[src/rtl/rle_stream_encoder_if.sv]
// Symbol-in / record-out handshake bundle for the run-length encoder.
// The slave modport is the encoder's view of the bundle; the master modport is the environment's view.
`timescale 1ns/1ps
interface rle_stream_encoder_if #(
  parameter int SYM_W = 8,
  parameter int CNT_W = 8
);
  logic             in_valid;
  logic             in_ready;
  logic [SYM_W-1:0] in_sym;
  logic             in_last;
  logic             out_valid;
  logic             out_ready;
  logic [SYM_W-1:0] out_sym;
  logic [CNT_W-1:0] out_cnt;
  logic             out_last;

  modport slave (
    input  in_valid, in_sym, in_last, out_ready,
    output in_ready, out_valid, out_sym, out_cnt, out_last
  );

  modport master (
    output in_valid, in_sym, in_last, out_ready,
    input  in_ready, out_valid, out_sym, out_cnt, out_last
  );
endinterface

[src/rtl/rle_stream_encoder.sv]
// Run-length encoder: folds a symbol stream into (symbol, count) records through a
// single-entry output register, splitting runs that reach the maximum count.
`timescale 1ns/1ps
module rle_stream_encoder #(
  parameter int SYM_W  = 8,
  parameter int CNT_W  = 8,
  parameter int STAT_W = 32
) (
  input  logic                  clk,
  input  logic                  reset_n,
  rle_stream_encoder_if.slave   s,
  output logic                  busy,
  output logic [STAT_W-1:0]     sym_count,
  output logic [STAT_W-1:0]     rec_count
);

  typedef enum logic {ACCUM = 1'b0, FLUSH = 1'b1} state_e;

  localparam logic [CNT_W-1:0] MAX_RUN = '1;
  localparam logic [CNT_W-1:0] ONE     = CNT_W'(1);

  function automatic logic run_full(input logic [CNT_W-1:0] cnt);
    return cnt == MAX_RUN;
  endfunction

  state_e             state_q, state_d;
  logic [SYM_W-1:0]   cur_sym_q, cur_sym_d;
  logic [CNT_W-1:0]   cur_cnt_q, cur_cnt_d;
  logic               out_valid_q;
  logic [SYM_W-1:0]   out_sym_q;
  logic [CNT_W-1:0]   out_cnt_q;
  logic               out_last_q;
  logic [STAT_W-1:0]  sym_cnt_q, rec_cnt_q;

  logic               load;
  logic [SYM_W-1:0]   rec_sym_d;
  logic [CNT_W-1:0]   rec_cnt_d;
  logic               rec_last_d;

  logic slot_free, in_ready, beat, out_hs, held, extend;

  assign slot_free = !out_valid_q || s.out_ready;
  assign in_ready  = (state_q == ACCUM) && slot_free;
  assign beat      = s.in_valid && in_ready;
  assign out_hs    = out_valid_q && s.out_ready;
  assign held      = cur_cnt_q != '0;
  // A beat can only grow the held run if it matches and the count has headroom.
  assign extend    = held && (s.in_sym == cur_sym_q) && !run_full(cur_cnt_q);

  always_ff @(posedge clk or negedge reset_n) begin
    if (!reset_n) state_q <= ACCUM;
    else          state_q <= state_d;
  end

  always_comb begin
    state_d = state_q;
    unique case (state_q)
      ACCUM:   if (beat && s.in_last && held && !extend) state_d = FLUSH;
      FLUSH:   if (slot_free) state_d = ACCUM;
      default: state_d = ACCUM;
    endcase
  end

  always_comb begin
    cur_sym_d  = cur_sym_q;
    cur_cnt_d  = cur_cnt_q;
    load       = 1'b0;
    rec_sym_d  = cur_sym_q;
    rec_cnt_d  = cur_cnt_q;
    rec_last_d = 1'b0;
    unique case (state_q)
      ACCUM: begin
        if (beat) begin
          if (!s.in_last) begin
            if (!held) begin
              cur_sym_d = s.in_sym;
              cur_cnt_d = ONE;
            end else if (extend) begin
              cur_cnt_d = cur_cnt_q + ONE;
            end else begin
              load      = 1'b1;
              cur_sym_d = s.in_sym;
              cur_cnt_d = ONE;
            end
          end else begin
            load = 1'b1;
            if (!held) begin
              rec_sym_d  = s.in_sym;
              rec_cnt_d  = ONE;
              rec_last_d = 1'b1;
            end else if (extend) begin
              rec_cnt_d  = cur_cnt_q + ONE;
              rec_last_d = 1'b1;
              cur_cnt_d  = '0;
            end else begin
              // Closing record goes out now; the final symbol drains from FLUSH next cycle.
              cur_sym_d = s.in_sym;
              cur_cnt_d = ONE;
            end
          end
        end
      end
      FLUSH: begin
        if (slot_free) begin
          load       = 1'b1;
          rec_last_d = 1'b1;
          cur_cnt_d  = '0;
        end
      end
      default: ;
    endcase
  end

  always_ff @(posedge clk or negedge reset_n) begin
    if (!reset_n) begin
      cur_sym_q   <= '0;
      cur_cnt_q   <= '0;
      out_valid_q <= 1'b0;
      out_sym_q   <= '0;
      out_cnt_q   <= '0;
      out_last_q  <= 1'b0;
      sym_cnt_q   <= '0;
      rec_cnt_q   <= '0;
    end else begin
      cur_sym_q <= cur_sym_d;
      cur_cnt_q <= cur_cnt_d;
      if (load) begin
        out_valid_q <= 1'b1;
        out_sym_q   <= rec_sym_d;
        out_cnt_q   <= rec_cnt_d;
        out_last_q  <= rec_last_d;
      end else if (out_hs) begin
        out_valid_q <= 1'b0;
      end
      if (beat)   sym_cnt_q <= sym_cnt_q + STAT_W'(1);
      if (out_hs) rec_cnt_q <= rec_cnt_q + STAT_W'(1);
    end
  end

  assign s.in_ready  = in_ready;
  assign s.out_valid = out_valid_q;
  assign s.out_sym   = out_sym_q;
  assign s.out_cnt   = out_cnt_q;
  assign s.out_last  = out_last_q;
  assign busy        = held || out_valid_q || (state_q == FLUSH);
  assign sym_count   = sym_cnt_q;
  assign rec_count   = rec_cnt_q;

endmodule

[src/flat_wrapper.sv]
// flat-port wrapper written by rule: the top's interface ports become plain ports
module rle_stream_encoder_flat 
#(
  parameter int SYM_W  = 8,
  parameter int CNT_W  = 8,
  parameter int STAT_W = 32
)
  (clk, reset_n, busy, sym_count, rec_count, s_in_valid, s_in_sym, s_in_last, s_out_ready, s_in_ready, s_out_valid, s_out_sym, s_out_cnt, s_out_last);
  rle_stream_encoder_if #(.SYM_W(SYM_W), .CNT_W(CNT_W)) s_i ();
  input  logic clk;
  input  logic reset_n;
  output logic busy;
  output logic [STAT_W-1:0] sym_count;
  output logic [STAT_W-1:0] rec_count;
  input wire logic [$bits(s_i.in_valid)-1:0] s_in_valid;
  input wire logic [$bits(s_i.in_sym)-1:0] s_in_sym;
  input wire logic [$bits(s_i.in_last)-1:0] s_in_last;
  input wire logic [$bits(s_i.out_ready)-1:0] s_out_ready;
  output wire logic [$bits(s_i.in_ready)-1:0] s_in_ready;
  output wire logic [$bits(s_i.out_valid)-1:0] s_out_valid;
  output wire logic [$bits(s_i.out_sym)-1:0] s_out_sym;
  output wire logic [$bits(s_i.out_cnt)-1:0] s_out_cnt;
  output wire logic [$bits(s_i.out_last)-1:0] s_out_last;
  assign s_i.in_valid = s_in_valid;
  assign s_i.in_sym = s_in_sym;
  assign s_i.in_last = s_in_last;
  assign s_i.out_ready = s_out_ready;
  assign s_in_ready = s_i.in_ready;
  assign s_out_valid = s_i.out_valid;
  assign s_out_sym = s_i.out_sym;
  assign s_out_cnt = s_i.out_cnt;
  assign s_out_last = s_i.out_last;
  rle_stream_encoder #(.SYM_W(SYM_W), .CNT_W(CNT_W), .STAT_W(STAT_W)) u_core (.clk(clk), .reset_n(reset_n), .s(s_i), .busy(busy), .sym_count(sym_count), .rec_count(rec_count));
endmodule
[config.mk]
export PLATFORM = ihp-sg13g2
export DESIGN_NAME = rle_stream_encoder_flat
export DESIGN_NICKNAME = d
export VERILOG_FILES = /design/src/rtl/rle_stream_encoder_if.sv /design/src/rtl/rle_stream_encoder.sv /design/src/flat_wrapper.sv
export SDC_FILE = /design/constraint.sdc
export NUM_CORES = 1
export LEC_CHECK = 0
export BUFFER_PORTS_ARGS = -buffer_cell sg13g2_buf_2
export CAP_MARGIN = 20
export CELL_PAD_IN_SITES_DETAIL_PLACEMENT = 0
export CELL_PAD_IN_SITES_GLOBAL_PLACEMENT = 1
export CORE_MARGIN = 24
export CORE_UTILIZATION = 30
export DETAILED_ROUTE_END_ITERATION = 8
export GPL_ROUTABILITY_DRIVEN = 0
export PLACE_DENSITY_LB_ADDON = 0.1
export SYNTH_ARGS = -nofsm -noshare
export SYNTH_HDL_FRONTEND = slang
export SYNTH_SLANG_ARGS = --single-unit
[constraint.sdc]
create_clock -name clk -period 3.1 [get_ports clk]
set_input_delay 0.31 -clock clk [delete_from_list [all_inputs] [get_ports clk]]
set_output_delay 0.31 -clock clk [all_outputs]
set_load 0.02 [all_outputs]
[ihp-sg13g2_excerpts/config.mk]
# Some lines of ihp-sg13g2/config.mk
# A value set with ?= is a default, which the design's own settings replace.
export DONT_USE_CELLS += \
sg13g2_lgcp_1 \
sg13g2_sighold \
sg13g2_slgcp_1 \
sg13g2_dfrbp_2
export IO_PLACER_V ?= Metal2
export IO_PLACER_H ?= Metal3
export MIN_ROUTING_LAYER    ?= Metal2
export MAX_ROUTING_LAYER    ?= Metal5
[ihp-sg13g2_excerpts/tech.lef]
# Some lines of ihp-sg13g2/lef/sg13g2_tech.lef
LAYER Metal2
  TYPE ROUTING ;
  DIRECTION VERTICAL ;
  PITCH 0.48 ;
  WIDTH 0.20 ;
END Metal2
LAYER Metal3
  TYPE ROUTING ;
  DIRECTION HORIZONTAL ;
  PITCH 0.42 ;
  WIDTH 0.20 ;
END Metal3
LAYER Metal4
  TYPE ROUTING ;
  DIRECTION VERTICAL ;
  PITCH 0.48 ;
  WIDTH 0.20 ;
END Metal4
LAYER Metal5
  TYPE ROUTING ;
  DIRECTION HORIZONTAL ;
  PITCH 0.42 ;
  WIDTH 0.20 ;
END Metal5
# Some lines of ihp-sg13g2/lef/sg13g2_stdcell.lef
SITE CoreSite
  CLASS CORE ;
  SIZE 0.48 BY 3.78 ;
END CoreSite
[ihp-sg13g2_excerpts/setRC.tcl]
# Some lines of ihp-sg13g2/setRC.tcl
# kohm/um and pF/um, for estimates until the routed wires are extracted.
set_layer_rc -layer Metal2 -resistance 2.53519E-03 -capacitance 1.69121E-04
set_layer_rc -layer Metal3 -resistance 1.54329E-03 -capacitance 1.82832E-04
set_layer_rc -layer Metal4 -resistance 6.31424E-04 -capacitance 1.66454E-04
set_layer_rc -layer Metal5 -resistance 6.84051E-04 -capacitance 8.57431E-05
set_wire_rc -signal -resistance 2.07259E-03 -capacitance 1.73072E-04
set_wire_rc -clock -resistance 2.48603E-03 -capacitance 1.44812E-04
[ihp-sg13g2_excerpts/cells.lib]
/* An excerpt, not the whole library; the values are those that the flow read. Cells: for some kinds
   of gate, the type with the most total area after synthesis of run 1. Some cells of the worst
   setup path after synthesis of run 1 are included. Delay tables are given for some arcs of that
   path. Of an arc's conditions, only those that set its delay on the path are kept. The other
   tables are samples, cut to their first index points. Everything else is left out. */
/* ihp-sg13g2/lib/sg13g2_stdcell_typ_1p20V_25C.lib */
library (sg13g2_stdcell_typ_1p20V_25C) {
  delay_model : table_lookup;
  capacitive_load_unit (1,pf);
  leakage_power_unit : "1pW";
  time_unit : "1ns";
  voltage_unit : "1V";
  nom_temperature : 25;
  nom_voltage : 1.2;
  operating_conditions (sg13g2_stdcell_typ_1p20V_25C) {
    process : 1;
    temperature : 25;
    voltage : 1.2;
  }
  lu_table_template (TIMING_DELAY_7x7ds1) {
    variable_1 : input_net_transition;
    variable_2 : total_output_net_capacitance;
  }
  power_lut_template (passive_POWER_7x1ds1) {
    variable_1 : input_transition_time;
  }
  cell (sg13g2_buf_8) {
    area : 23.5872;
    pin (X) {
      direction : "output";
      function : "A";
      timing () {
        related_pin : "A";
        timing_sense : positive_unate;
        timing_type : combinational;
        cell_rise (TIMING_DELAY_7x7ds1) {
          index_1 ("0.0186, 0.0966, 0.174, 0.3294, 0.6408, 1.263, 2.5074");
          index_2 ("0.001, 0.1872, 0.312, 0.5184, 0.864, 1.44, 2.4");
          values ( \
            "0.0558704, 0.128711, 0.172578, 0.244419, 0.365035, 0.565099, 0.898737", \
            "0.0936785, 0.167695, 0.211413, 0.283443, 0.403843, 0.604508, 0.938082", \
            "0.118276, 0.194256, 0.23788, 0.309986, 0.430223, 0.630608, 0.964049", \
            "0.153844, 0.234287, 0.277558, 0.348997, 0.468887, 0.668695, 1.00243", \
            "0.202884, 0.292883, 0.335451, 0.406911, 0.526009, 0.725633, 1.05896", \
            "0.269509, 0.377137, 0.419155, 0.489546, 0.608051, 0.806617, 1.13888", \
            "0.359444, 0.487487, 0.536873, 0.606497, 0.725066, 0.923544, 1.25452" \
          );
        }
      }
    }
    pin (A) {
      direction : "input";
      capacitance : 0.00856578;
    }
  }
  cell (sg13g2_dfrbpq_1) {
    area : 48.9888;
    cell_leakage_power : 510.516;
    pin (Q) {
      direction : "output";
      function : "IQ";
    }
    pin (CLK) {
      direction : "input";
      capacitance : 0.00276968;
      internal_power () {
        rise_power (passive_POWER_7x1ds1) {
          index_1 ("0.0186, 0.0966, 0.174");
          values ( \
            "0.0110468, 0.0106605, 0.0106869" \
          );
        }
      }
    }
    pin (D) {
      direction : "input";
      capacitance : 0.00141962;
    }
    pin (RESET_B) {
      direction : "input";
      capacitance : 0.00508666;
    }
    ff (IQ,IQN) {
      clear : "RESET_B'";
      clocked_on : "CLK";
      next_state : "D";
    }
  }
  cell (sg13g2_mux2_1) {
    area : 18.144;
    cell_leakage_power : 246.339;
    pin (X) {
      direction : "output";
      function : "(!S*A0)+(S*A1)";
    }
    pin (A0) {
      direction : "input";
      capacitance : 0.00278055;
    }
    pin (A1) {
      direction : "input";
      capacitance : 0.00288461;
    }
    pin (S) {
      direction : "input";
      capacitance : 0.00505031;
    }
  }
  cell (sg13g2_nand2_1) {
    area : 7.2576;
    cell_leakage_power : 81.2456;
    pin (Y) {
      direction : "output";
      function : "!(A*B)";
    }
    pin (A) {
      direction : "input";
      capacitance : 0.00288593;
    }
    pin (B) {
      direction : "input";
      capacitance : 0.00297812;
    }
  }
  cell (sg13g2_nor2b_2) {
    area : 12.7008;
    pin (Y) {
      direction : "output";
      function : "!(A+!B_N)";
      timing () {
        related_pin : "B_N";
        timing_sense : positive_unate;
        timing_type : combinational;
        cell_rise (TIMING_DELAY_7x7ds1) {
          index_1 ("0.0186, 0.0966, 0.174, 0.3294, 0.6408, 1.263, 2.5074");
          index_2 ("0.001, 0.0468, 0.078, 0.1296, 0.216, 0.36, 0.6");
          values ( \
            "0.0785573, 0.213982, 0.30378, 0.452294, 0.700361, 1.11411, 1.80351", \
            "0.116584, 0.252127, 0.34221, 0.490906, 0.739416, 1.15316, 1.84362", \
            "0.14183, 0.278166, 0.368214, 0.51686, 0.765546, 1.17908, 1.86885", \
            "0.178896, 0.316831, 0.406917, 0.555457, 0.803968, 1.21797, 1.90772", \
            "0.230183, 0.372619, 0.462722, 0.611102, 0.859727, 1.27363, 1.96328", \
            "0.299348, 0.451771, 0.541562, 0.690273, 0.938432, 1.35275, 2.04218", \
            "0.39223, 0.563752, 0.653312, 0.801278, 1.05065, 1.46385, 2.15312" \
          );
        }
      }
    }
    pin (A) {
      direction : "input";
      capacitance : 0.00567165;
    }
    pin (B_N) {
      direction : "input";
      capacitance : 0.00268047;
    }
  }
  cell (sg13g2_xnor2_1) {
    area : 14.5152;
    cell_leakage_power : 194.767;
    pin (Y) {
      direction : "output";
      function : "!(A^B)";
      timing () {
        related_pin : "B";
        timing_sense : positive_unate;
        timing_type : combinational;
        when : "A";
        cell_fall (TIMING_DELAY_7x7ds1) {
          index_1 ("0.0186, 0.0966, 0.174, 0.3294, 0.6408, 1.263, 2.5074");
          index_2 ("0.001, 0.0234, 0.039, 0.0648, 0.108, 0.18, 0.3");
          values ( \
            "0.0719399, 0.16319, 0.226812, 0.332832, 0.510714, 0.807499, 1.30246", \
            "0.103958, 0.197621, 0.261463, 0.36738, 0.544958, 0.841922, 1.3369", \
            "0.124748, 0.219568, 0.283388, 0.389361, 0.566959, 0.863857, 1.35867", \
            "0.154555, 0.252014, 0.315671, 0.421833, 0.598694, 0.895938, 1.39053", \
            "0.19492, 0.296388, 0.360298, 0.466335, 0.643191, 0.939194, 1.43381", \
            "0.244924, 0.354675, 0.419307, 0.524735, 0.701758, 0.997893, 1.49123", \
            "0.304219, 0.432399, 0.497355, 0.60497, 0.782212, 1.07803, 1.5721" \
          );
        }
      }
    }
    pin (A) {
      direction : "input";
      capacitance : 0.00562179;
    }
    pin (B) {
      direction : "input";
      capacitance : 0.00508831;
    }
  }
}
## Cells and area after synthesis of run 1, for the excerpt's cell types

Cells by type:

| library cell | count | area of all instances (um^2) |
|---|---|---|
| dfrbpq_1 | 99 | 4,849.9 |
| xnor2_1 | 53 | 769.3 |
| mux2_1 | 28 | 508.0 |
| nand2_1 | 36 | 261.3 |
| buf_8 | 2 | 47.2 |
| nor2b_2 | 1 | 12.7 |
| types not in the excerpt (27) | 193 | 2,010.3 |
| all cells | 412 | 8,458.7 |

## Worst setup path after synthesis of run 1, arc by arc

Ideal clock, no wire load.

| start of the path | value |
|---|---|
| kind | input port to flip-flop |
| arrival at the input port | 0.3100 ns |

Arcs:

| library cell | pins | transitions | input slew (ns) | load (pF) | cell delay (ns) | arrival at the output (ns) |
|---|---|---|---|---|---|---|
| and4_1 | D->X | rise->rise | 0.0000 | 0.0087 | 0.1615 | 0.4715 |
| buf_8 | A->X | rise->rise | 0.0622 | 0.0145 | 0.0823 | 0.5538 |
| nand4_1 | D->Y | rise->fall | 0.0229 | 0.0036 | 0.1046 | 0.6584 |
| buf_4 | A->X | fall->fall | 0.0964 | 0.0226 | 0.1150 | 0.7734 |
| nor4_2 | A->Y | fall->rise | 0.0345 | 0.0229 | 0.2481 | 1.0215 |
| nor2b_2 | B_N->Y | rise->rise | 0.2582 | 0.0146 | 0.2026 | 1.2240 |
| nand4_1 | C->Y | rise->fall | 0.0960 | 0.0051 | 0.1377 | 1.3617 |
| xnor2_1 | B->Y | fall->fall | 0.1094 | 0.0014 | 0.1092 | 1.4709 |

| end of the path | value |
|---|---|
| arrival | 1.4709 ns |
| required time | 2.9757 ns |
| slack | 1.5048 ns |

==> flow_summary.json, run 1 <==
{
  "yosysMostFrequentCell": "dfrbpq_1",
  "irDropWorstVdd_mv": 6.54,
  "grt_pass1_wl_um": 25100,
  "use_metal3": 0.0829,
  "diodes": 0,
  "synth_top_area_cell": "dfrbpq_1",
  "period_share": 0.617,
  "busiest_layer": "Metal2",
  "areaGrowthSynthToFinish_pct": 19.7,
  "finalMaxSlewViolations": 0,
  "cts_buffer_depth": 2,
  "vias": 3250,
  "dieWidth_um": 216,
  "drv_fanout": 1,
  "via_per_inst": 6.00,
  "portBuffers": 96,
  "hold_viol_final": 0,
  "clk_latency_ns": 0.31,
  "synth_commonest_cells": "dfrbpq_1 (99), xnor2_1 (53), nand2_1 (36), mux2_1 (28), xor2_1 (25)",
  "min_period_ns": 1.91,
  "cts_setup_buffers": 0,
  "finalSetupViolCount": 0,
  "cts_resized": 0,
  "wl_metal2_um": 8940,
  "clock_skew_ns": 0.0186,
  "dp.final_hpwl_um": 13100,
  "critPathArrivalTime_ns": 2.10,
  "hold_path.class": "in -> reg",
  "synth_area_leaders": "dfrbpq_1 (57%), xnor2_1 (9.1%), mux2_1 (6.0%), xor2_1 (4.3%), nand2_1 (3.1%)",
  "design_area_mm2": 0.0101,
  "tritoncts": "built",
  "rsz0062_at_grt": "false",
  "grt.metal2_usage": 0.118,
  "synthFlopType": "dfrbpq_1",
  "crit_type": "reg -> reg",
  "drt-initial-drc-count": 129,
  "slew_headroom": 0.840,
  "final_antenna_net_count": 0,
  "cts_buffers": 17,
  "worstPathMaxFanout": 7,
  "drc": 0,
  "placed_area_mm2": 0.00930,
  "nets": 544,
  "syn_area_mm2": 0.00846,
  "nFillCells": 1734,
  "p_leak_nw": 1120,
  "path_clk_slew_ns": 0.03,
  "status": "finished with violations",
  "fmax_mhz": 523,
  "metal4_usage": 0,
  "initial_utilization": 0.311,
  "crit_path_start_kind": "register",
  "antenna_found_initial": 0,
  "clock_sinks": 99,
  "die_area_mm2": 0.0466,
  "yosysUniqueCellTypes": 33,
  "synth_seq_cells": 99,
  "finalSetupTns_ns": 0,
  "rows": 43,
  "totalPowerFinal_mw": 4.08,
  "ys_seq_area_frac": 0.573,
  "cp.required_ns": 3.29,
  "violations": "max-fanout violations",
  "grt.total_usage": 0.0494,
  "overflow": 0,
  "yosysTopAreaCellShare": 0.573,
  "drt_pre_antenna_iters": 4,
  "grt_pass1_vias": 3489,
  "pin_count": 97,
  "yosys_warnings": 1,
  "drt-wirelength-per-cell_um": 31.1,
  "post-route-util": 0.372,
  "worst_pin_slew_ns": 0.402,
  "hold_buffers": 0,
  "dieHeight_um": 216,
  "wl_metal4_um": 136,
  "grt_max_degree": 17,
  "synth.avg_cell_area_um2": 20.5,
  "drive_gt1_frac": 0.225,
  "whs_ns": 0.213,
  "wl_metal3_um": 7760,
  "synthCells": 412,
  "end_kind": "register",
  "tap_cells": 0,
  "synth_fp_nets": 425,
  "power_per_cell_area_mw_per_mm2": 403,
  "routed_wl_um": 16800,
  "h-tree-depth": 4,
  "core-area_mm2": 0.0272,
  "maxCapViolCount": 0,
  "ctsRootBufferMaster": "buf_8"
}
==> critical path: stages, from the launching register on <==
cell and delay (ns):
dfrbpq_1 0.23, and4_1 0.24, nand4_1 0.38, nor4_2 0.43, nor2b_2 0.24, nand4_1 0.16, xnor2_1 0.11
==> power breakdown <==
group / switching, mW / internal [mW]
clock network: 0.393 / 0.786
logic: 0.373 / 0.327
registers: 0.137 / 2.06
==> metal layers <==
layer / vias up / share of wire
Metal5: - / 0
Metal4: 0 / 0.0081
Metal3: 36 / 0.46
Metal2: 1467 / 0.53
Metal1: 1747 / -
==> sequential cells by signal (all words and copies together) (netlist names) <==
| register | count |
|---|---|
| u_core.rec_count | 32 |
| u_core.sym_count | 32 |
| u_core.s.out_sym | 8 |
| u_core.s.out_cnt | 8 |
| u_core.cur_cnt_q | 8 |
| u_core.s.out_valid | 1 |
| u_core.cur_sym_q | 8 |
| u_core.state_q | 1 |
| u_core.s.out_last | 1 |
==> cell families (layout without fill, tap and decap cells) <==
| kind of cell | Yosys count | in the layout | share of synthesized area |
|---|---|---|---|
| and+or+nand+nor | 149 | 149 | 0.172 |
| DFF | 99 | 99 | 0.573 |
| xor gates and xnor gates | 78 | 78 | 0.134 |
| buffers and inverters | 30 | 160 | 0.0300 |
| AOI/OAI and AO/OA | 28 | 28 | 0.0307 |
| muxes | 28 | 28 | 0.0601 |
==> per-stage QoR <==
stage,cells,setup slack [ns]
3_3_place_gp,512,1.08
3_5_place_dp,512,1.07
2_1_floorplan,412,1.50
6_report,542,1.19
5_1_grt,542,1.00
4_1_cts,542,1.19
==> final timing paths <==
path / start / endpoint / slack [ns] / depth (start not counted)
worst max-delay path: u_core.s.out_valid / u_core.rec_count[31] / 1.19 / 6
worst max register to register: u_core.s.out_valid / u_core.rec_count[31] / 1.19 / 6
worst min register to register: u_core.sym_count[31] / u_core.sym_count[31] / 0.27 / 1
min in group asynchronous: reset_n / u_core.sym_count[20] / 0.42 / 2
worst min-delay path: s_out_ready / u_core.rec_count[0] / 0.21 / 3
max in group asynchronous: reset_n / u_core.rec_count[31] / 2.14 / 4
==> cells in the final DEF, fill, tap and decap left out <==
cell type | netlist | final
nor4_2 | 3 | 3
a22oi_1 | 1 | 1
or3_1 | 2 | 2
buf_8 | 2 | 1
nand3b_1 | 2 | 2
a21oi_1 | 13 | 13
o21ai_1 | 13 | 13
and2_1 | 14 | 14
nand2b_1 | 2 | 2
xor2_1 | 25 | 25
nor3_2 | 3 | 3
nor2_2 | 1 | 1
dfrbpq_1 | 99 | 99
or4_1 | 1 | 1
nand2b_2 | 1 | 1
or2_1 | 1 | 1
inv_1 | 10 | 23
a21o_1 | 1 | 1
and3_1 | 4 | 4
nor2b_2 | 1 | 1
nand2_1 | 36 | 36
nor2b_1 | 1 | 1
buf_1 | 12 | 24
buf_2 | 4 | 96
and4_1 | 8 | 8
nor4_1 | 9 | 9
xnor2_1 | 53 | 53
buf_16 | 0 | 16
nand4_1 | 19 | 19
nor3_1 | 6 | 6
nor2_1 | 17 | 17
nand3_1 | 18 | 18
mux2_1 | 28 | 28
==> layout make-up <==
| type | count | area (µm²) | share of cell area |
|---|---|---|---|
| flip-flops and latches | 99 | 4850 | 0.479 |
| repair buffers | 120 | 1050 | 0.103 |
| clock buffers | 17 | 749 | 0.0740 |
| clock inverters | 13 | 70.8 | 0.00699 |
| multi-input cells | 283 | 3350 | 0.331 |
| inverters | 10 | 54.4 | 0.00538 |
Power figures use the tool's default switching activity.
==> run 2: changes to the inputs <==
Clock period 3.1 ns to 1.8 ns, I/O delays scaled along.
==> run 2 against run 1 <==
Net effect: the flow still finishes with violations (max-fanout violations); worst hold slack got worse by 0.12 ns; critical path type unchanged; sequential share of layout area shrank 0.53 points; wire length rose by 0.19%; sequential power rose by 71%; largest cell class unchanged; cell count increased by 2.6%.
==> flow_summary.json, run 2 (synthesis results as in run 1) <==
{
  "vias": 3273,
  "overflow": 0,
  "finalSetupViolCount": 0,
  "routed_wl_um": 16900,
  "pin_count": 97,
  "layout_common_cells": "buf_2 (99), dfrbpq_1 (99), xnor2_1 (53)",
  "worstHoldStart": "s_in_sym[3]",
  "core-area_mm2": 0.0272,
  "drt-wirelength-per-cell_um": 30.3,
  "drive_gt1_frac": 0.227,
  "min_period_ns": 1.57,
  "r2r_slack_ns": 0.23,
  "whs_path_depth": 2,
  "final_antenna_net_count": 0,
  "finalSetupTns_ns": 0,
  "crit_slowest_cell": "dfrbpq_1",
  "cts_setup_buffers": 0,
  "crit_type": "reg -> reg",
  "grt.total_usage": 0.0502,
  "cp_common_cell": "nand4_1",
  "critPathArrivalTime_ns": 1.75,
  "grt_pass1_wl_um": 25600,
  "maxCapViolCount": 0,
  "totalPowerFinal_mw": 7.03,
  "end_kind": "register",
  "wl_metal3_um": 7850,
  "critical_path.top_delay_family": "simple AND/OR/NAND/NOR gates",
  "clock_sinks": 99,
  "wl_metal2_um": 8740,
  "p_leak_nw": 1120,
  "cts_buffer_depth": 2,
  "worst_pin_slew_ns": 0.316,
  "metal4_usage": 0.00154,
  "reg2reg_depth": 7,
  "hold_buffers": 0,
  "crit_path_start_kind": "register",
  "dieHeight_um": 216,
  "r2r_start": "u_core.s.out_valid",
  "clock_skew_ns": 0.00690,
  "critPathBufInv": 1,
  "grt_max_degree": 17,
  "max_stage_delay_ns": 0.23,
  "status": "finished with violations",
  "portBuffers": 96,
  "path_clk_slew_ns": 0.03,
  "grt.metal2_usage": 0.118,
  "power_per_cell_area_mw_per_mm2": 687,
  "path_cells": "and4_1, nand4_1, buf_1, nor2_1, nand4_1, nor4_1, xor2_1",
  "min_to": "u_core.cur_sym_q[3]",
  "die_area_mm2": 0.0466,
  "hold_path.class": "in -> reg",
  "timing.rr.end": "u_core.rec_count[29]",
  "grt_pass1_vias": 3669,
  "drv_fanout": 1,
  "hold_viol_final": 0,
  "wl_metal4_um": 272,
  "violations": "max-fanout violations",
  "cts_resized": 0,
  "via_per_inst": 5.89,
  "tritoncts": "built",
  "rsz0062_at_grt": "false",
  "ctsRootBufferMaster": "buf_8",
  "dieWidth_um": 216,
  "worstPathMaxFanout": 7,
  "drc": 0,
  "cts_buffers": 17,
  "slew_headroom": 0.874,
  "areaGrowthSynthToFinish_pct": 21.0,
  "crit_start": "u_core.s.out_valid",
  "antenna_found_initial": 0,
  "nets": 558,
  "h-tree-depth": 4,
  "fmax_mhz": 638,
  "use_metal3": 0.0849,
  "initial_utilization": 0.311,
  "rows": 43,
  "finalMaxSlewViolations": 0,
  "tap_cells": 0,
  "clk_latency_ns": 0.30,
  "diodes": 0,
  "dp.final_hpwl_um": 13200,
  "period_share": 0.871,
  "irDropWorstVdd_mv": 4.67,
  "cp.required_ns": 1.98,
  "drt_pre_antenna_iters": 4,
  "drt-initial-drc-count": 119,
  "busiest_layer": "Metal2"
}
-- run 2: cell count changes in the layout (fill, tap and decap cells not counted), sizes merged --
cell	delta
buf	+14
-- run 2: layout make-up --
cell class / count / area, µm²
Clock inverter: 13 / 70.8
Sequential cell: 99 / 4850
Multi-Input combinational cell: 283 / 3350
Clock buffer: 17 / 749
Timing Repair Buffer: 134 / 1160
Fill cell: 1727 / 17000
Inverter: 10 / 54.4
-- run 2: layer usage --
layer,vias up,part of all wire
Metal5,-,0
Metal4,0,0.016
Metal3,38,0.47
Metal2,1460,0.52
Metal1,1775,-
-- run 2: worst max path at each step --
stage                                end  cells after the start
global route        u_core.rec_count[29]                      7
finish              u_core.rec_count[29]                      7
CTS                                 busy                      5
global placement    u_core.rec_count[22]                      8
detailed placement  u_core.rec_count[29]                      8
floorplan           u_core.rec_count[31]                      8
-- run 2: through the flow --
step / setup slack, ns / utilization / cell area [µm²] / std cells / hold slack [ns]
6_report: 0.233 / 0.376 / 10200 / 556 / 0.0889
5_1_grt: 0.0775 / 0.376 / 10200 / 556 / 0.0654
4_1_cts: 0.241 / 0.376 / 10200 / 556 / 0.0720
3_5_place_dp: 0.224 / 0.346 / 9420 / 526 / 0.268
3_3_place_gp: 0.242 / 0.346 / 9420 / 526 / 0.269
2_1_floorplan: 0.217 / - / 8460 / 412 / 0.277
-- run 2: report_power, final --
| group | internal [mW] | switching (mW) |
|---|---|---|
| combinational | 0.587 | 0.651 |
| clock | 1.35 | 0.671 |
| sequential | 3.55 | 0.221 |
